The PDK used here is ASAP7 with modified .lib files: the timing, capacitance and power values were changed, while the .lef, .gds and wire RC files are unchanged. All results below are for the modified .lib, and differ from what the original PDK gives.

**src/rtl/ps2_key_display.sv**
```systemverilog
`default_nettype none
// ============================================================================
// Module      : ps2_key_display
// Description : Pops scan-code bytes from a PS/2 keyboard FIFO and decodes
//               make/break/E0 sequences. Tracks the held key, counts new
//               presses in BCD and drives hex 7-segment glyphs for the code
//               and the counter.
// Revision    : 1.0 - initial release
// ============================================================================
module ps2_key_display #(
    parameter int CNT_DIGITS       = 2,
    parameter bit SEG_ACTIVE_LOW   = 1'b1,
    parameter bit BLANK_ON_RELEASE = 1'b1
) (
    input  logic                    clk,
    input  logic                    rst,
    input  logic                    ready,
    input  logic [7:0]              data,
    input  logic                    overflow,
    output logic                    nextdata_n,
    output logic                    key_valid,
    output logic [7:0]              key_code,
    output logic                    key_ext,
    output logic [4*CNT_DIGITS-1:0] press_count,
    output logic                    ovf_sticky,
    output logic [15:0]             seg_code,
    output logic [8*CNT_DIGITS-1:0] seg_cnt
);

    localparam logic [7:0] C_BYTE_EXT   = 8'hE0;
    localparam logic [7:0] C_BYTE_BREAK = 8'hF0;
    localparam logic [7:0] C_BYTE_ERR0  = 8'h00;
    localparam logic [7:0] C_BYTE_ERR1  = 8'hFF;
    localparam logic [7:0] C_SEG_BLANK  = SEG_ACTIVE_LOW ? 8'hFF : 8'h00;

    typedef enum logic [1:0] {
        ST_IDLE = 2'd0,
        ST_POP  = 2'd1,
        ST_GAP  = 2'd2
    } state_t;

    state_t                  state_q,       state_d;
    logic [7:0]              byte_q,        byte_d;
    logic                    nextdata_n_q,  nextdata_n_d;
    logic                    key_valid_q,   key_valid_d;
    logic [7:0]              key_code_q,    key_code_d;
    logic                    key_ext_q,     key_ext_d;
    logic [4*CNT_DIGITS-1:0] press_count_q, press_count_d;
    logic                    ovf_sticky_q,  ovf_sticky_d;
    logic                    ext_pending_q, ext_pending_d;
    logic                    brk_pending_q, brk_pending_d;

    logic                    w_same_key;
    logic                    w_carry;
    logic [4*CNT_DIGITS-1:0] w_count_inc;

    // Incoming byte (with its E0 prefix state) names the key currently held
    assign w_same_key = key_valid_q &&
                        ({ext_pending_q, byte_q} == {key_ext_q, key_code_q});

    // BCD increment with ripple carry; all-nines wraps to all-zeros
    always_comb begin
        w_count_inc = press_count_q;
        w_carry     = 1'b1;
        for (int i = 0; i < CNT_DIGITS; i++) begin
            if (w_carry) begin
                if (press_count_q[4*i +: 4] == 4'd9) begin
                    w_count_inc[4*i +: 4] = 4'd0;
                end else begin
                    w_count_inc[4*i +: 4] = press_count_q[4*i +: 4] + 4'd1;
                    w_carry               = 1'b0;
                end
            end
        end
    end

    // Pop sequencer and scan-code decoder next-state logic
    always_comb begin
        state_d       = state_q;
        byte_d        = byte_q;
        nextdata_n_d  = nextdata_n_q;
        key_valid_d   = key_valid_q;
        key_code_d    = key_code_q;
        key_ext_d     = key_ext_q;
        press_count_d = press_count_q;
        ovf_sticky_d  = ovf_sticky_q | overflow;
        ext_pending_d = ext_pending_q;
        brk_pending_d = brk_pending_q;

        case (state_q)
            ST_IDLE: begin
                if (ready) begin
                    state_d      = ST_POP;
                    byte_d       = data;
                    nextdata_n_d = 1'b0;
                end
            end
            ST_POP: begin
                state_d      = ST_GAP;
                nextdata_n_d = 1'b1;
                if (byte_q == C_BYTE_EXT) begin
                    ext_pending_d = 1'b1;
                end else if (byte_q == C_BYTE_BREAK) begin
                    brk_pending_d = 1'b1;
                end else begin
                    // Any terminal byte (including error codes) ends the sequence
                    ext_pending_d = 1'b0;
                    brk_pending_d = 1'b0;
                    if ((byte_q != C_BYTE_ERR0) && (byte_q != C_BYTE_ERR1)) begin
                        if (!brk_pending_q) begin
                            // Typematic repeats of the held key are not new presses
                            if (!w_same_key) begin
                                key_code_d    = byte_q;
                                key_ext_d     = ext_pending_q;
                                key_valid_d   = 1'b1;
                                press_count_d = w_count_inc;
                            end
                        end else if (w_same_key) begin
                            key_valid_d = 1'b0;
                        end
                    end
                end
            end
            ST_GAP: begin
                state_d = ST_IDLE;
            end
            default: begin
                state_d = ST_IDLE;
            end
        endcase
    end

    // State register; reset also aborts a byte caught in the pop cycle
    always_ff @(posedge clk) begin
        if (rst) begin
            state_q       <= ST_IDLE;
            byte_q        <= 8'h00;
            nextdata_n_q  <= 1'b1;
            key_valid_q   <= 1'b0;
            key_code_q    <= 8'h00;
            key_ext_q     <= 1'b0;
            press_count_q <= '0;
            ovf_sticky_q  <= 1'b0;
            ext_pending_q <= 1'b0;
            brk_pending_q <= 1'b0;
        end else begin
            state_q       <= state_d;
            byte_q        <= byte_d;
            nextdata_n_q  <= nextdata_n_d;
            key_valid_q   <= key_valid_d;
            key_code_q    <= key_code_d;
            key_ext_q     <= key_ext_d;
            press_count_q <= press_count_d;
            ovf_sticky_q  <= ovf_sticky_d;
            ext_pending_q <= ext_pending_d;
            brk_pending_q <= brk_pending_d;
        end
    end

    // Active-high hex glyph, bit order {a,b,c,d,e,f,g,dp}, dp never lit
    function automatic logic [7:0] hex_glyph(input logic [3:0] v);
        logic [7:0] g;
        case (v)
            4'h0: g = 8'hFC;
            4'h1: g = 8'h60;
            4'h2: g = 8'hDA;
            4'h3: g = 8'hF2;
            4'h4: g = 8'h66;
            4'h5: g = 8'hB6;
            4'h6: g = 8'hBE;
            4'h7: g = 8'hE0;
            4'h8: g = 8'hFE;
            4'h9: g = 8'hF6;
            4'hA: g = 8'hEE;
            4'hB: g = 8'h3E;
            4'hC: g = 8'h9C;
            4'hD: g = 8'h7A;
            4'hE: g = 8'h9E;
            default: g = 8'h8E;
        endcase
        return SEG_ACTIVE_LOW ? ~g : g;
    endfunction

    assign nextdata_n  = nextdata_n_q;
    assign key_valid   = key_valid_q;
    assign key_code    = key_code_q;
    assign key_ext     = key_ext_q;
    assign press_count = press_count_q;
    assign ovf_sticky  = ovf_sticky_q;

    // Code display blanks on release only when configured to
    always_comb begin
        if (BLANK_ON_RELEASE && !key_valid_q) begin
            seg_code = {C_SEG_BLANK, C_SEG_BLANK};
        end else begin
            seg_code = {hex_glyph(key_code_q[7:4]), hex_glyph(key_code_q[3:0])};
        end
    end

    generate
        for (genvar gi = 0; gi < CNT_DIGITS; gi++) begin : g_cnt_digit
            assign seg_cnt[8*gi +: 8] = hex_glyph(press_count_q[4*gi +: 4]);
        end
    endgenerate

endmodule
`default_nettype wire

```
**config.mk**
```make
export PLATFORM = asap7
export DESIGN_NAME = ps2_key_display
export DESIGN_NICKNAME = d
export VERILOG_FILES = /design/src/rtl/ps2_key_display.sv
export SDC_FILE = /design/constraint.sdc
export NUM_CORES = 1
export LEC_CHECK = 0
export BUFFER_PORTS_ARGS = -buffer_cell BUFx2_ASAP7_75t_R
export CAP_MARGIN = 20
export CORE_MARGIN = 1
export CORE_UTILIZATION = 62
export CORNER = WC
export DETAILED_ROUTE_END_ITERATION = 7
export PLACE_DENSITY = 0.95
export SYNTH_ARGS = -nofsm -noshare
export SYNTH_HDL_FRONTEND = slang
export SYNTH_SLANG_ARGS = --single-unit
export WC_NLDM_LIB_FILES = /design/modified/asap7sc7p5t_AO_RVT_SS_nldm_211120.lib /design/modified/asap7sc7p5t_INVBUF_RVT_SS_nldm_220122.lib /design/modified/asap7sc7p5t_OA_RVT_SS_nldm_211120.lib /design/modified/asap7sc7p5t_SIMPLE_RVT_SS_nldm_211120.lib /design/modified/asap7sc7p5t_SEQ_RVT_SS_nldm_220123.lib
```
**constraint.sdc**
```tcl
# times in ps, capacitances in fF
create_clock -name clk -period 1095 [get_ports clk]
set_input_delay 328.5 -clock clk [delete_from_list [all_inputs] [get_ports clk]]
set_output_delay 328.5 -clock clk [all_outputs]
set_load 5 [all_outputs]
```
**asap7_excerpts/config.mk**
```make
# From asap7/config.mk (excerpt)
# The design's config.mk overrides what is set with ?=.
export DONT_USE_CELLS          = *x1p*_ASAP7* *xp*_ASAP7*
export DONT_USE_CELLS          += SDF* ICG*
export IO_PLACER_H             ?= M4
export IO_PLACER_V             ?= M5
export PLACE_DENSITY ?= 0.60
export MIN_ROUTING_LAYER       ?= M2
export MIN_CLK_ROUTING_LAYER   ?= M4
export MAX_ROUTING_LAYER       ?= M7
```
**asap7_excerpts/tech.lef**
```lef
# From asap7/lef/asap7_tech_1x_201209.lef (excerpt)
LAYER M2
  TYPE ROUTING ;
  DIRECTION HORIZONTAL ;
  WIDTH 0.018 ;
  PITCH 0.045 0.036 ;
END M2
LAYER M3
  TYPE ROUTING ;
  DIRECTION VERTICAL ;
  PITCH 0.036 ;
  WIDTH 0.018 ;
END M3
LAYER M4
  TYPE ROUTING ;
  DIRECTION HORIZONTAL ;
  PITCH 0.048 ;
  WIDTH 0.024 ;
END M4
LAYER M5
  TYPE ROUTING ;
  DIRECTION VERTICAL ;
  PITCH 0.048 ;
  WIDTH 0.024 ;
END M5
LAYER M6
  TYPE ROUTING ;
  DIRECTION HORIZONTAL ;
  PITCH 0.064 ;
  WIDTH 0.032 ;
END M6
LAYER M7
  TYPE ROUTING ;
  DIRECTION VERTICAL ;
  PITCH 0.064 ;
  WIDTH 0.032 ;
  TYPE ROUTING ;
  DIRECTION VERTICAL ;
END M7
# From asap7/lef/asap7sc7p5t_28_R_1x_220121a.lef (excerpt)
SITE asap7sc7p5t
  CLASS CORE ;
  SIZE 0.054 BY 0.270 ;
END asap7sc7p5t
```
**asap7_excerpts/setRC.tcl**
```tcl
# From asap7/setRC.tcl (excerpt)
# kohm/um and fF/um, for estimates until the routed wires are extracted.
set_layer_rc -layer M2 -resistance 4.62311E-02 -capacitance 1.84542E-01
set_layer_rc -layer M3 -resistance 3.63251E-02 -capacitance 1.53955E-01
set_layer_rc -layer M4 -resistance 2.03083E-02 -capacitance 1.89434E-01
set_layer_rc -layer M5 -resistance 1.93005E-02 -capacitance 1.71593E-01
set_layer_rc -layer M6 -resistance 1.18619E-02 -capacitance 1.76146E-01
set_layer_rc -layer M7 -resistance 1.25311E-02 -capacitance 1.47030E-01
set_wire_rc -signal -resistance 3.23151E-02 -capacitance 1.73323E-01
set_wire_rc -clock -resistance 5.13971E-02 -capacitance 1.44549E-01
```
**asap7_excerpts/modified/cells.lib**
```liberty
/* modified .lib: these are not the original PDK's values */
/* An excerpt, not the whole library; the values are the modified ones that the flow read. It holds,
   for a selection of cell families, the type with the most total area after synthesis of run 1. It
   also covers part of the worst setup path after synthesis of run 1. Some of that path's arcs have
   their delay table, with only the index points near the path's slews and loads. Where several
   tables fit an arc's edges, the slowest sets its delay; tables that set no delay on this path are
   left out. The other tables are samples, cut to their first index points. Units and nominal
   conditions, the same in each file, are given once. Everything else is left out. */
/* /design/modified/asap7sc7p5t_AO_RVT_SS_nldm_211120.lib (modified) */
library (asap7sc7p5t_AO_RVT_SS_nldm_211120) {
  delay_model : table_lookup;
  capacitive_load_unit (1,ff);
  leakage_power_unit : "1pW";
  time_unit : "1ps";
  voltage_unit : "1V";
  input_threshold_pct_fall : 50;
  input_threshold_pct_rise : 50;
  nom_voltage : 0.63;
  output_threshold_pct_fall : 50;
  output_threshold_pct_rise : 50;
  slew_lower_threshold_pct_fall : 10;
  slew_lower_threshold_pct_rise : 10;
  slew_upper_threshold_pct_fall : 90;
  slew_upper_threshold_pct_rise : 90;
  lu_table_template (delay_template_7x7_x1) {
    variable_1 : input_net_transition;
    variable_2 : total_output_net_capacitance;
  }
  cell (AO21x1_ASAP7_75t_R) {
    area : 0.08748;
    leakage_power () {
      value : 2010.42;
    }
    pin (Y) {
      direction : output;
      function : "(A1 * A2) + (B)";
      max_capacitance : 46.08;
    }
    pin (A1) {
      direction : input;
      capacitance : 0.41675;
      rise_capacitance : 0.41675;
      fall_capacitance : 0.410719;
    }
    pin (A2) {
      direction : input;
      capacitance : 0.427884;
      rise_capacitance : 0.427691;
      fall_capacitance : 0.427884;
    }
    pin (B) {
      direction : input;
      capacitance : 0.428604;
      rise_capacitance : 0.425526;
      fall_capacitance : 0.428604;
    }
  }
  cell (AOI221x1_ASAP7_75t_R) {
    area : 0.20412;
    pin (Y) {
      direction : output;
      function : "(!A1 * !B1 * !C) + (!A1 * !B2 * !C) + (!A2 * !B1 * !C) + (!A2 * !B2 * !C)";
      max_capacitance : 46.08;
      timing () {
        related_pin : "B1";
        timing_sense : negative_unate;
        timing_type : combinational;
        when : "(A1 * !A2 * B2 * !C)";
        cell_fall (delay_template_7x7_x1) {
          index_1 ("5, 10, 20");
          index_2 ("2.88, 5.76, 11.52");
          values ( \
            "45.5497, 76.0656, 136.89", \
            "47.4562, 78.0053, 138.74", \
            "51.5184, 82.1124, 142.778" \
          );
        }
      }
    }
    pin (A1) {
      direction : input;
      capacitance : 0.664915;
      rise_capacitance : 0.655151;
      fall_capacitance : 0.664915;
    }
    pin (A2) {
      direction : input;
      capacitance : 0.62834;
      rise_capacitance : 0.625178;
      fall_capacitance : 0.62834;
    }
    pin (B1) {
      direction : input;
      capacitance : 0.665929;
      rise_capacitance : 0.6592;
      fall_capacitance : 0.665929;
    }
    pin (B2) {
      direction : input;
      capacitance : 0.633609;
      rise_capacitance : 0.631249;
      fall_capacitance : 0.633609;
    }
    pin (C) {
      direction : input;
      capacitance : 0.661463;
      rise_capacitance : 0.661463;
      fall_capacitance : 0.660091;
    }
  }
}
/* /design/modified/asap7sc7p5t_INVBUF_RVT_SS_nldm_220122.lib (modified) */
library (asap7sc7p5t_INVBUF_RVT_SS_nldm_211120) {
  lu_table_template (delay_template_7x7_x1) {
    variable_1 : input_net_transition;
    variable_2 : total_output_net_capacitance;
  }
  power_lut_template (power_template_7x7_x1) {
    variable_1 : input_transition_time;
    variable_2 : total_output_net_capacitance;
  }
  cell (BUFx2_ASAP7_75t_R) {
    area : 0.0729;
    leakage_power () {
      value : 2395.09;
    }
    pin (Y) {
      direction : output;
      function : "A";
      max_capacitance : 92.16;
      timing () {
        related_pin : "A";
        timing_sense : positive_unate;
        timing_type : combinational;
        cell_fall (delay_template_7x7_x1) {
          index_1 ("5, 10, 20");
          index_2 ("5.76, 11.52");
          values ( \
            "43.8582, 59.6215", \
            "45.6549, 61.4341", \
            "49.6028, 65.41" \
          );
        }
      }
      internal_power () {
        related_pin : "A";
        rise_power (power_template_7x7_x1) {
          index_1 ("5, 10, 20");
          index_2 ("1.44, 2.88, 5.76");
          values ( \
            "0.117763, 0.123127, 0.127325", \
            "0.116135, 0.121319, 0.125562", \
            "0.112553, 0.116946, 0.121425" \
          );
        }
      }
    }
    pin (A) {
      direction : input;
      capacitance : 0.52676;
      rise_capacitance : 0.52676;
      fall_capacitance : 0.52663;
    }
  }
  cell (INVx1_ASAP7_75t_R) {
    area : 0.04374;
    leakage_power () {
      value : 1244.6;
    }
    pin (Y) {
      direction : output;
      function : "!A";
      max_capacitance : 46.08;
    }
    pin (A) {
      direction : input;
      capacitance : 0.625067;
      rise_capacitance : 0.625067;
      fall_capacitance : 0.624361;
    }
  }
  cell (INVx4_ASAP7_75t_R) {
    area : 0.08748;
    pin (Y) {
      direction : output;
      function : "!A";
      max_capacitance : 184.32;
      timing () {
        related_pin : "A";
        timing_sense : negative_unate;
        timing_type : combinational;
        cell_rise (delay_template_7x7_x1) {
          index_1 ("80, 160, 320");
          index_2 ("2.88, 5.76");
          values ( \
            "27.8853, 38.4511", \
            "36.4615, 50.8545", \
            "47.1639, 67.1666" \
          );
        }
      }
    }
    pin (A) {
      direction : input;
      capacitance : 2.34462;
      rise_capacitance : 2.34462;
      fall_capacitance : 2.34255;
    }
  }
}
/* /design/modified/asap7sc7p5t_OA_RVT_SS_nldm_211120.lib (modified) */
library (asap7sc7p5t_OA_RVT_SS_nldm_211120) {
  lu_table_template (delay_template_7x7_x1) {
    variable_1 : input_net_transition;
    variable_2 : total_output_net_capacitance;
  }
  cell (OA21x2_ASAP7_75t_R) {
    area : 0.10206;
    leakage_power () {
      value : 2595.51;
    }
    pin (Y) {
      direction : output;
      function : "(A1 * B) + (A2 * B)";
      max_capacitance : 92.16;
      timing () {
        related_pin : "A1";
        timing_sense : positive_unate;
        timing_type : combinational;
        cell_rise (delay_template_7x7_x1) {
          index_1 ("5, 10");
          index_2 ("1.44, 2.88, 5.76");
          values ( \
            "19.9302, 23.7597, 30.4436", \
            "20.9407, 24.7755, 31.4615" \
          );
        }
      }
    }
    pin (A1) {
      direction : input;
      capacitance : 0.492485;
      rise_capacitance : 0.487998;
      fall_capacitance : 0.492485;
    }
    pin (A2) {
      direction : input;
      capacitance : 0.521207;
      rise_capacitance : 0.521207;
      fall_capacitance : 0.520459;
    }
    pin (B) {
      direction : input;
      capacitance : 0.510344;
      rise_capacitance : 0.510344;
      fall_capacitance : 0.504525;
    }
  }
}
/* /design/modified/asap7sc7p5t_SIMPLE_RVT_SS_nldm_211120.lib (modified) */
library (asap7sc7p5t_SIMPLE_RVT_SS_nldm_211120) {
  lu_table_template (delay_template_7x7_x1) {
    variable_1 : input_net_transition;
    variable_2 : total_output_net_capacitance;
  }
  power_lut_template (power_template_7x7_x1) {
    variable_1 : input_transition_time;
    variable_2 : total_output_net_capacitance;
  }
  cell (AND3x1_ASAP7_75t_R) {
    area : 0.08748;
    leakage_power () {
      value : 2774.35;
    }
    pin (Y) {
      direction : output;
      function : "(A * B * C)";
      max_capacitance : 46.08;
      timing () {
        related_pin : "C";
        timing_sense : positive_unate;
        timing_type : combinational;
        cell_rise (delay_template_7x7_x1) {
          index_1 ("40, 80");
          index_2 ("0.72, 1.44");
          values ( \
            "34.2241, 39.1152", \
            "39.2932, 44.3213" \
          );
        }
      }
    }
    pin (A) {
      direction : input;
      capacitance : 0.455394;
      rise_capacitance : 0.454048;
      fall_capacitance : 0.455394;
    }
    pin (B) {
      direction : input;
      capacitance : 0.42424;
      rise_capacitance : 0.42424;
      fall_capacitance : 0.416647;
    }
    pin (C) {
      direction : input;
      capacitance : 0.423585;
      rise_capacitance : 0.423585;
      fall_capacitance : 0.414524;
    }
  }
  cell (MAJx2_ASAP7_75t_R) {
    area : 0.13122;
    leakage_power () {
      value : 4412.67;
    }
    pin (Y) {
      direction : output;
      function : "(A * B) + (A * C) + (B * C)";
      max_capacitance : 92.16;
      timing () {
        related_pin : "A";
        timing_sense : positive_unate;
        timing_type : combinational;
        cell_rise (delay_template_7x7_x1) {
          index_1 ("5, 10");
          index_2 ("1.44, 2.88");
          values ( \
            "21.8799, 25.9437", \
            "22.9324, 26.9849" \
          );
        }
      }
    }
    pin (A) {
      direction : input;
      capacitance : 0.466939;
      rise_capacitance : 0.466699;
      fall_capacitance : 0.466939;
    }
    pin (B) {
      direction : input;
      capacitance : 0.878833;
      rise_capacitance : 0.871777;
      fall_capacitance : 0.878833;
    }
    pin (C) {
      direction : input;
      capacitance : 0.741402;
      rise_capacitance : 0.741402;
      fall_capacitance : 0.739968;
    }
  }
  cell (NAND2x1_ASAP7_75t_R) {
    area : 0.08748;
    leakage_power () {
      value : 1183.08;
    }
    pin (Y) {
      direction : output;
      function : "(!A) + (!B)";
      max_capacitance : 46.08;
      timing () {
        related_pin : "A";
        timing_sense : negative_unate;
        timing_type : combinational;
        cell_rise (delay_template_7x7_x1) {
          index_1 ("5, 10");
          index_2 ("0.72, 1.44, 2.88");
          values ( \
            "11.775, 15.5087, 22.8188", \
            "13.0684, 16.8342, 24.1746" \
          );
        }
      }
    }
    pin (A) {
      direction : input;
      capacitance : 1.00814;
      rise_capacitance : 1.00814;
      fall_capacitance : 0.972738;
    }
    pin (B) {
      direction : input;
      capacitance : 1.00764;
      rise_capacitance : 1.00754;
      fall_capacitance : 1.00764;
    }
  }
  cell (NOR3x1_ASAP7_75t_R) {
    area : 0.16038;
    leakage_power () {
      value : 2599.84;
    }
    pin (Y) {
      direction : output;
      function : "(!A * !B * !C)";
      max_capacitance : 46.08;
      timing () {
        related_pin : "A";
        timing_sense : negative_unate;
        timing_type : combinational;
        cell_rise (delay_template_7x7_x1) {
          index_1 ("5, 10");
          index_2 ("0.72, 1.44, 2.88");
          values ( \
            "10.8391, 14.595, 21.8986", \
            "11.6704, 15.467, 22.8101" \
          );
        }
      }
    }
    pin (A) {
      direction : input;
      capacitance : 1.31085;
      rise_capacitance : 1.31085;
      fall_capacitance : 1.30587;
    }
    pin (B) {
      direction : input;
      capacitance : 1.27067;
      rise_capacitance : 1.23258;
      fall_capacitance : 1.27067;
    }
    pin (C) {
      direction : input;
      capacitance : 1.22285;
      rise_capacitance : 1.17729;
      fall_capacitance : 1.22285;
    }
  }
  cell (OR4x1_ASAP7_75t_R) {
    area : 0.10206;
    leakage_power () {
      value : 1115.59;
    }
    pin (Y) {
      direction : output;
      function : "(A) + (B) + (C) + (D)";
      max_capacitance : 46.08;
      timing () {
        related_pin : "D";
        timing_sense : positive_unate;
        timing_type : combinational;
        cell_rise (delay_template_7x7_x1) {
          index_1 ("20, 40, 80");
          index_2 ("0.72, 1.44");
          values ( \
            "24.7193, 29.3754", \
            "30.6456, 35.3625", \
            "38.9724, 43.7285" \
          );
        }
      }
      internal_power () {
        related_pin : "D";
        rise_power (power_template_7x7_x1) {
          index_1 ("5, 10, 20");
          index_2 ("0.72, 1.44");
          values ( \
            "0.0830892, 0.0859747", \
            "0.081224, 0.0840438", \
            "0.0776718, 0.0796209" \
          );
        }
      }
    }
    pin (A) {
      direction : input;
      capacitance : 0.626006;
      rise_capacitance : 0.626006;
      fall_capacitance : 0.622822;
    }
    pin (B) {
      direction : input;
      capacitance : 0.576164;
      rise_capacitance : 0.568934;
      fall_capacitance : 0.576164;
    }
    pin (C) {
      direction : input;
      capacitance : 0.571614;
      rise_capacitance : 0.56268;
      fall_capacitance : 0.571614;
    }
    pin (D) {
      direction : input;
      capacitance : 0.593189;
      rise_capacitance : 0.582279;
      fall_capacitance : 0.593189;
    }
  }
  cell (TIEHIx1_ASAP7_75t_R) {
    area : 0.04374;
    leakage_power () {
      value : 1.18495;
    }
    pin (H) {
      direction : output;
      function : "1";
    }
  }
  cell (XOR2x2_ASAP7_75t_R) {
    area : 0.16038;
    leakage_power () {
      value : 6385.57;
    }
    pin (Y) {
      direction : output;
      function : "(A * !B) + (!A * B)";
      max_capacitance : 92.16;
      timing () {
        related_pin : "A";
        timing_sense : positive_unate;
        timing_type : combinational;
        when : "!B";
        cell_rise (delay_template_7x7_x1) {
          index_1 ("5, 10");
          index_2 ("1.44, 2.88, 5.76");
          values ( \
            "30.7768, 36.4654, 46.2668", \
            "32.1338, 37.8103, 47.6048" \
          );
        }
      }
    }
    pin (A) {
      direction : input;
      capacitance : 0.635441;
      rise_capacitance : 0.58763;
      fall_capacitance : 0.635441;
    }
    pin (B) {
      direction : input;
      capacitance : 0.675867;
      rise_capacitance : 0.675867;
      fall_capacitance : 0.669864;
    }
  }
}
/* /design/modified/asap7sc7p5t_SEQ_RVT_SS_nldm_220123.lib (modified) */
library (asap7sc7p5t_SEQ_RVT_SS_nldm_220123) {
  lu_table_template (delay_template_7x7) {
    variable_1 : input_net_transition;
    variable_2 : total_output_net_capacitance;
  }
  power_lut_template (passive_power_template_7x1) {
    variable_1 : input_transition_time;
  }
  cell (DFFHQNx1_ASAP7_75t_R) {
    area : 0.2916;
    leakage_power () {
      value : 5918.69;
    }
    pin (QN) {
      direction : output;
      function : "IQN";
      max_capacitance : 46.08;
      timing () {
        related_pin : "CLK";
        timing_sense : non_unate;
        timing_type : rising_edge;
        cell_rise (delay_template_7x7) {
          index_1 ("5, 10, 20");
          index_2 ("0.72, 1.44");
          values ( \
            "57.1816, 63.5238", \
            "58.6814, 65.0193", \
            "61.736, 68.0698" \
          );
        }
      }
    }
    pin (CLK) {
      direction : input;
      capacitance : 0.509167;
      rise_capacitance : 0.509086;
      fall_capacitance : 0.509167;
      internal_power () {
        when : "(!D * !QN)";
        fall_power (passive_power_template_7x1) {
          index_1 ("5, 10");
          values ( \
            "0.424224, 0.422247" \
          );
        }
      }
    }
    pin (D) {
      direction : input;
      capacitance : 0.598188;
      rise_capacitance : 0.598188;
      fall_capacitance : 0.591269;
    }
    ff (IQN,IQNN) {
      clocked_on : "CLK";
      next_state : "!D";
    }
  }
}
```
(results with the modified .lib)
### Use of the excerpt's cells after synthesis of run 1

Instances and area:

| cell | count | area of all instances (µm²) |
|---|---|---|
| DFFHQNx1 | 60 | 17.496 |
| BUFx2 | 37 | 2.697 |
| OR4x1 | 25 | 2.552 |
| OA21x2 | 22 | 2.245 |
| AND3x1 | 21 | 1.837 |
| NAND2x1 | 21 | 1.837 |
| INVx1 | 36 | 1.575 |
| AO21x1 | 15 | 1.312 |
| NOR3x1 | 6 | 0.962 |
| XOR2x2 | 5 | 0.802 |
| AOI221x1 | 3 | 0.612 |
| MAJx2 | 3 | 0.394 |
| INVx4 | 1 | 0.087 |
| TIEHIx1 | 1 | 0.044 |
| other types (26) | 157 | 17.146 |
| total | 413 | 51.599 |

### Cell delays on the worst setup path before layout of run 1

OpenSTA, ideal clock, no wires.

| launch | value |
|---|---|
| kind | input -> register |
| arrival at the input port | 328.5 ps |

Arc by arc:

| cell | pins | edges | slew at the input (ps) | fanout | output load (fF) | cell delay (ps) |
|---|---|---|---|---|---|---|
| BUFx2 | A->Y | fall->fall | 0.0 | 9 | 6.02 | 42.8 |
| INVx1 | A->Y | fall->rise | 40.0 | 5 | 2.16 | 35.0 |
| AND3x1 | C->Y | rise->rise | 44.2 | 1 | 0.66 | 34.3 |
| AOI221x1 | B1->Y | rise->fall | 18.3 | 8 | 6.47 | 88.9 |
| INVx4 | A->Y | fall->rise | 166.6 | 8 | 4.67 | 46.0 |
| OR4x1 | D->Y | rise->rise | 60.4 | 2 | 0.86 | 35.8 |
| AND4x2 | D->Y | rise->rise | 17.8 | 1 | 1.16 | 44.4 |
| BUFx6f | A->Y | rise->rise | 20.2 | 1 | 0.60 | 25.3 |

| end of the path | value |
|---|---|
| arrival time | 681.0 ps |
| data required time | 1072.5 ps |
| setup slack | 391.5 ps |

(results with the modified .lib)
==> results.toml, run 1 <==
[setup_path]
r2r_slack_ps = 410
cp-end-kind = "flip-flop"
path_common_cell = "BUFx2"
critical_path_arrival_ps = 849
crit_path_top_delay_cell = "AO221x1"
crit_fanout = 27
r2r_cells = 8
r2r-start = "byte_q[7]$_SDFFE_PP0P_"
slowest_delay_ps = 94
cp_num_buf_inv = 3
path_class = "in -> reg"
cp_cell_sequence = "BUFx2, INVx1, BUFx2, AND3x1, AO221x1, AO211x2, OA211x2"
cp-start-kind = "input port"
worst_ep_required_time_ps = 1179
critPathTopFamily = "buffers and inverters"

[placement]
gp_congestion = 0.576
placed_area_um2 = 54.0
port_buffers = 59
dp_hpwl_um = 688
placed_cells = 493

[global_route]
grt_pass1_wl_um = 1540
grtUsageTotal = 0.0942
use_m4 = 0.0349
grt_overflow = 0
grt_max_degree = 28
top_usage_layer = "M2"
grt_pass1_vias = 3370
gr-usage-m3 = 0.184
grtUsagem2 = 0.208

[layout]
utilization = 0.687
seq_area_um2 = 17.5
drive_above_1_share = 0.386
nets = 450
fill_cells = 411
fin_cells = 509
syn_to_final_growth_pct = 7.54
multi_input_area_um2 = 27.9
final_area_um2 = 55.5
n_antenna_cell = 0

[timing]
slew_headroom = 0.171
hold_viol = 0
period_share = 0.699
maxSlewViolCount = 0
tightest_slew_ps = 265
rsz0062_at_grt = "false"
clock.fmax_mhz = 1310
finalSetupTns_ps = 0
finClkSkew_ps = 11.9
setup_violations = 0
fin_crit_ps = 765

[hold_path]
hold_path.class = "reg -> reg"
min_from = "brk_pending_q$_SDFFE_PP0P_"
whs_path_depth = 1
holdPathEnd = "brk_pending_q$_SDFFE_PP0P_"

[clocking]
cts-root-buf = "BUFx2"
cts_buffer_depth = 2
path_clk_slew_ps = 52
htreeDepth = 3
cts.sinks = 60
hold_buffers = 0
clkLatencyLatePin_ps = 106
cts_made_buffers = 9
cts_tree = "done"
cts_setup_buffers = 0
cts_resized = 0

[die]
core-area_um2 = 80.8
die_y_um = 11.1
die_w_um = 11.1
pin_count = 64
initial_core_util = 0.638
rows = 33
dieArea_um2 = 124

[logic_synthesis]
netlist_area_um2 = 51.6
syn_avg_cell_area_um2 = 0.125
ys_ff_latch = 60
yosys_warnings = 1
ys_seq_area_frac = 0.339
synthesis.instances = 413
async_flop_share = 0
synth-main-ff-cell = "DFFHQNx1"
ys_types = 40

[route]
m2_length_um = 326
m4_wirelength_um = 105
first_iter_violations = 214
vias_per_cell = 7.54
drc = 0
first_pass_iters = 4
routed_wirelength_um = 949
num_vias = 3837
detail-route-antenna-nets = 0
wl_per_cell_um = 1.86
dr_wl_m3_um = 479

[power]
leakage_nw = 1030
max-vdd-ir-drop_uv = 665
power_per_cell_area_mw_per_mm2 = 2140
finalPower_mw = 0.119

[run]
drv_cap = 0

[run_status]
status = "finished, final reports clean"
-- synthesized netlist by cell type (all sizes together) (4+ instances only) --
library cell,count,area (um^2)
NOR2,10,0.875
NOR3,6,0.962
OR3,27,2.36
OR4,25,2.55
AND3,21,1.84
INV,46,2.19
AOI21,5,0.583
AO32,4,0.467
OR2,17,1.49
AOI22,4,0.583
OA211,17,1.98
BUF,49,3.98
AO21,15,1.31
AND2,7,0.612
OA21,22,2.25
NAND2,21,1.84
AND4,14,1.44
XOR2,6,0.977
AO221,6,0.875
DFFHQN,60,17.5
-- worst max path at each step --
stage          startpoint   endpoint  slack, ps  cells after the start
6_report              rst  flip-flop        330                      7
4_1_cts               rst  flip-flop        345                      7
5_1_grt               rst  flip-flop        322                      7
2_1_floorplan         rst  flip-flop        392                      8
3_5_place_dp          rst  flip-flop        236                      7
3_3_place_gp          rst  flip-flop        254                      7
-- per-stage QoR --
step	hold WS (ps)	setup WS [ps]
final	71.1	330
after global routing	73.6	322
after floorplan	67.9	392
after detailed placement	71.4	236
after CTS	70.9	345
after global placement	69.6	254
-- layer usage --
metal | vias to the layer above | share of wire
M1 | 1490 | -
M5 | 0 | 0.040
M2 | 1976 | 0.34
M6 | 0 | 0
M3 | 315 | 0.50
M7 | - | 0
M4 | 56 | 0.11
-- layout by cell type (no fill, tap or decap), types with 4 or more instances in the layout --
cell      instances
AND2x2            7
AND3x1           21
AND4x1           13
AO21x1           15
AO221x1           6
AO32x1            4
AOI21x1           5
AOI22x1           4
BUFx2            73
DFFHQNx1         60
INVx1            36
INVx2             9
NAND2x1          21
NOR2x1           10
NOR3x1            6
OA211x2          17
OA21x2           22
OR2x2            17
OR3x1            27
OR4x1            25
TIEHIx1           4
XOR2x2            5
-- cell type report --
class,instances,share of cell area
flip-flops and latches,60,0.315
well taps,66,0.0347
multi-input cells,257,0.503
inverters,46,0.0394
clock buffers,16,0.0260
tie cells,4,0.00315
repair buffers,60,0.0788
-- power breakdown --
part	switching (mW)	internal, mW
clock network	0.0192	0.0132
registers	0.00312	0.0529
logic	0.0162	0.0130
-- logic make-up (layout without fill, tap and decap cells) --
group | after synthesis | after routing | synth area share
buffers and inverters | 95 | 122 | 0.120
adder cells (fa/ha/maj) | 3 | 3 | 0.00763
XOR/XNOR | 9 | 9 | 0.0283
AND/OR/NAND/NOR | 155 | 155 | 0.289
flip-flops | 60 | 60 | 0.339
AO/OA/AOI/OAI | 90 | 90 | 0.216
other | 1 | 4 | 0.000848
(Power assumes the default switching activity.)
==> run 2, diff against run 1 <==
- CORE_UTILIZATION: 62 -> 57
- PLACE_DENSITY: 0.95 -> 0.89
- clock period: 1095 -> 710 ps (I/O delays scaled with it)
(results with the modified .lib)
==> results.toml, run 2 (synthesized netlist as in run 1, its figures left out) <==
[run_status]
status = "finished, final reports clean"

[power]
finalPower_mw = 0.178
switching_share = 0.344
switchingPower_mw = 0.0612
leakage_nw = 1030
power_per_cell_area_mw_per_mm2 = 3200
power_frac_clock = 0.254
pwr-share-seq = 0.485
p_int_mw = 0.116
max-vdd-ir-drop_uv = 1070
pwr-share-comb = 0.260

[placement]
placed_cells = 500
place_ws_ps = 63.2
gp_congestion = 0.568
placed_area_um2 = 54.5
port_buffers = 59
dp_hpwl_um = 718

[clocking]
cts_resized = 0
path_clk_slew_ps = 60
htreeDepth = 3
cts_made_buffers = 9
cts_buffer_depth = 2
clkLatencyLatePin_ps = 108
cts_setup_buffers = 0
hold_buffers = 0
cts.sinks = 60
cts_tree = "done"
cts-root-buf = "BUFx2"

[timing]
finalSetupTns_ps = 0
hold_slack_ps = 70.8
setup_violations = 0
fin_crit_ps = 660
hold_viol = 0
maxSlewViolCount = 0
tightest_slew_ps = 212
rsz0062_at_grt = "false"
finClkSkew_ps = 11.3
setup_slack_ps = 50.2
clock.fmax_mhz = 1520
slew_headroom = 0.337
period_share = 0.929

[route]
detail-route-antenna-nets = 0
num_vias = 3893
routed_wirelength_um = 968
drc = 0
vias_per_cell = 7.56
first_iter_violations = 125
wl_per_cell_um = 1.88
first_pass_iters = 4

[global_route]
grt_max_degree = 27
use_m4 = 0.0344
grt_pass1_wl_um = 1580
gr-usage-m3 = 0.177
grtUsagem2 = 0.193
grtUsageTotal = 0.0883
top_usage_layer = "M2"
grt_overflow = 0
grt_pass1_vias = 3561

[setup_path]
cp-start-kind = "flip-flop"
path_class = "reg -> reg"
worst_ep_required_time_ps = 814
critical_path.startpoint = "byte_q[7]$_SDFFE_PP0P_"
r2r_slack_ps = 50
crit_fanout = 22
cp_num_buf_inv = 1
r2r_cells = 8
cp_cell_sequence = "XOR2x1, AO221x1, OR4x1, NAND2x1, AO221x1, INVx2, OA211x2, AO21x1"
cp.depth = 8
r2r-start = "byte_q[7]$_SDFFE_PP0P_"
crit_path_top_delay_cell = "OR4x1"
slowest_delay_ps = 122
cp-end-kind = "flip-flop"
path_common_cell = "AO221x1"
critical_path_arrival_ps = 764
critPathTopFamily = "compound AO/OA/AOI/OAI gates"

[layout]
drive_above_1_share = 0.391
nets = 455
fin_cells = 515
utilization = 0.642
final_common_cell = "BUFx2"
final_cell_mix = "BUFx2 (74), DFFHQNx1 (60), INVx1 (36)"
syn_to_final_growth_pct = 7.91
n_antenna_cell = 0
final_area_um2 = 55.7

[die]
rows = 34
initial_core_util = 0.595
die_y_um = 11.5
die_w_um = 11.5
pin_count = 64
dieArea_um2 = 133
core-area_um2 = 86.8

[hold_path]
hold_path.class = "reg -> reg"

[run]
drv_cap = 0
## run 2: changes by cell type in the layout (fill, tap and decap cells not counted)
cell	change
INVx4	+2
INVx3	+2
BUFx12f	-1
BUFx2	+1
## run 2: power by group through the flow
| stage | Combinational (mW) | Clock, mW | Sequential [mW] |
|---|---|---|---|
| after floorplan | 0.0414 | 0 | 0.0894 |
| after global placement | 0.0453 | 0 | 0.0893 |
| after detailed placement | 0.0461 | 0 | 0.0894 |
| after CTS | 0.0462 | 0.0455 | 0.0863 |
| after global routing | 0.0483 | 0.0477 | 0.0868 |
| final | 0.0463 | 0.0452 | 0.0863 |
## run 2: how the worst min path moves through the flow
stage | from | to | slack (ps) | depth (start not counted)
2_1_floorplan | brk_pending_q$_SDFFE_PP0P_ | brk_pending_q$_SDFFE_PP0P_ | 68 | 1
3_3_place_gp | brk_pending_q$_SDFFE_PP0P_ | brk_pending_q$_SDFFE_PP0P_ | 69 | 1
3_5_place_dp | brk_pending_q$_SDFFE_PP0P_ | brk_pending_q$_SDFFE_PP0P_ | 71 | 1
4_1_cts | brk_pending_q$_SDFFE_PP0P_ | brk_pending_q$_SDFFE_PP0P_ | 70 | 1
5_1_grt | brk_pending_q$_SDFFE_PP0P_ | brk_pending_q$_SDFFE_PP0P_ | 74 | 1
6_report | brk_pending_q$_SDFFE_PP0P_ | brk_pending_q$_SDFFE_PP0P_ | 71 | 1
## run 2: final cells by class
cell class / count / area (um^2)
fillers: 468 / 31.1
multi-input cells: 257 / 27.9
flip-flops and latches: 60 / 17.5
repair buffers: 65 / 4.74
inverters: 46 / 2.19
well taps: 68 / 1.98
clock buffers: 11 / 0.889
clock inverters: 4 / 0.321
tie cells: 4 / 0.175
## run 2: layer usage
metal / routed length [um] / share of wire
M3: 474 / 0.49
M4: 120 / 0.12
M7: 0 / 0
M6: 0 / 0
M2: 342 / 0.35
M5: 30 / 0.031
==> run 3, diff against run 2 <==
- BUFFER_PORTS_ARGS: -buffer_cell BUFx2_ASAP7_75t_R -> not set
- CORE_UTILIZATION: 57 -> 65
- CTS_BUF_LIST: not set -> BUFx4_ASAP7_75t_R
- DONT_BUFFER_PORTS: not set -> 1
- PLACE_DENSITY: 0.89 -> 0.92
(results with the modified .lib)
==> results.toml, run 3 (synthesized netlist as in run 1, its figures left out) <==
[setup_path]
cp_num_buf_inv = 2
slowest_delay_ps = 123
critical_path_arrival_ps = 760
crit_fanout = 15
cp_cell_sequence = "AND4x1, AO21x1, AO21x1, BUFx2, OA21x2, OR3x1, INVx1, OR3x1, AO32x1"
cp-start-kind = "flip-flop"
crit_path_top_delay_cell = "AO21x1"
critPathTopFamily = "compound AO/OA/AOI/OAI gates"
path_class = "reg -> reg"
cp-end-kind = "flip-flop"
worst_ep_required_time_ps = 806

[die]
initial_core_util = 0.674
pin_count = 64
dieArea_um2 = 119
die_y_um = 10.9
die_w_um = 10.9
rows = 32
core-area_um2 = 76.5

[layout]
final_common_cell = "DFFHQNx1"
nets = 399
drive_above_1_share = 0.306
final_cell_mix = "DFFHQNx1 (60), INVx1 (36), OR3x1 (27)"
syn_to_final_growth_pct = 0.253
fin_cells = 456
utilization = 0.676
n_antenna_cell = 0
final_area_um2 = 51.7

[clocking]
cts_made_buffers = 9
cts_resized = 0
cts_tree = "done"
cts.sinks = 60
path_clk_slew_ps = 37
cts_setup_buffers = 0
cts-root-buf = "BUFx4"
clkLatencyLatePin_ps = 101
cts_buffer_depth = 2
hold_buffers = 0
htreeDepth = 3

[power]
power_per_cell_area_mw_per_mm2 = 3470
finalPower_mw = 0.180
leakage_nw = 932
max-vdd-ir-drop_uv = 1160

[placement]
placed_area_um2 = 50.3
placed_cells = 440
dp_hpwl_um = 685
place_ws_ps = 60.6
gp_congestion = 0.554
port_buffers = 0

[route]
first_iter_violations = 123
m4_wirelength_um = 125
first_pass_iters = 4
detail-route-antenna-nets = 0
dr_wl_m3_um = 471
drc = 0
routed_wirelength_um = 941
m2_length_um = 315
vias_per_cell = 7.87
num_vias = 3588
wl_per_cell_um = 2.06

[timing]
maxSlewViolCount = 0
fin_crit_ps = 664
slew_headroom = 0.342
tightest_slew_ps = 211
period_share = 0.936
setup_violations = 0
rsz0062_at_grt = "false"
finalSetupTns_ps = 0
finClkSkew_ps = 6.88
clock.fmax_mhz = 1510
hold_viol = 0
hold_slack_ps = 74.4
setup_slack_ps = 45.7

[run]
drv_cap = 0

[run_status]
status = "finished, final reports clean"

[global_route]
grt_pass1_vias = 3269
grt_overflow = 0
grtUsageTotal = 0.0972
grt_max_degree = 28
grt_pass1_wl_um = 1530

[hold_path]
hold_path.class = "reg -> reg"
==> run 3: cell count changes in the layout (fill, tap and decap cells not counted), sizes merged <==
cell and delta:
BUF -57, INV +2
==> run 3: report_power, final <==
group | switching [mW] | internal [mW] | total, mW | leakage, nW
Clock | 0.0319 | 0.0192 | 0.0512 | 31.5
Combinational | 0.0228 | 0.0175 | 0.0408 | 567
Sequential | 0.00554 | 0.0817 | 0.0876 | 334
Total | 0.0602 | 0.118 | 0.180 | 932
==> run 3: final cells by class <==
type                    count  area [um^2]
inverters                  46         2.19
multi-input cells         257         27.9
repair buffers              9        0.671
clock buffers              10         1.02
well taps                  64         1.87
fillers                   376         24.8
flip-flops and latches     60         17.5
clock inverters             6        0.423
tie cells                   4        0.175
==> run 3: metal layers <==
metal,vias up,share of wire,GRT usage
M1,1388,-,-
M2,1870,0.33,0.205
M3,283,0.50,0.195
M4,47,0.13,0.0461
M5,0,0.030,0.0271
M6,0,0,0
M7,-,0,0
==> run 3: final timing paths <==
kind / startpoint / cells past startpoint / to / slack (ps)
setup / recovery: byte_q[2]$_SDFFE_PP0P_ / 9 / flip-flop / 46
hold / removal: state_q[1]$_SDFFE_PP0P_ / 1 / state_q[1]$_SDFFE_PP0P_ / 74
setup reg to reg: byte_q[2]$_SDFFE_PP0P_ / 9 / flip-flop / 46
hold reg to reg: state_q[1]$_SDFFE_PP0P_ / 1 / state_q[1]$_SDFFE_PP0P_ / 74
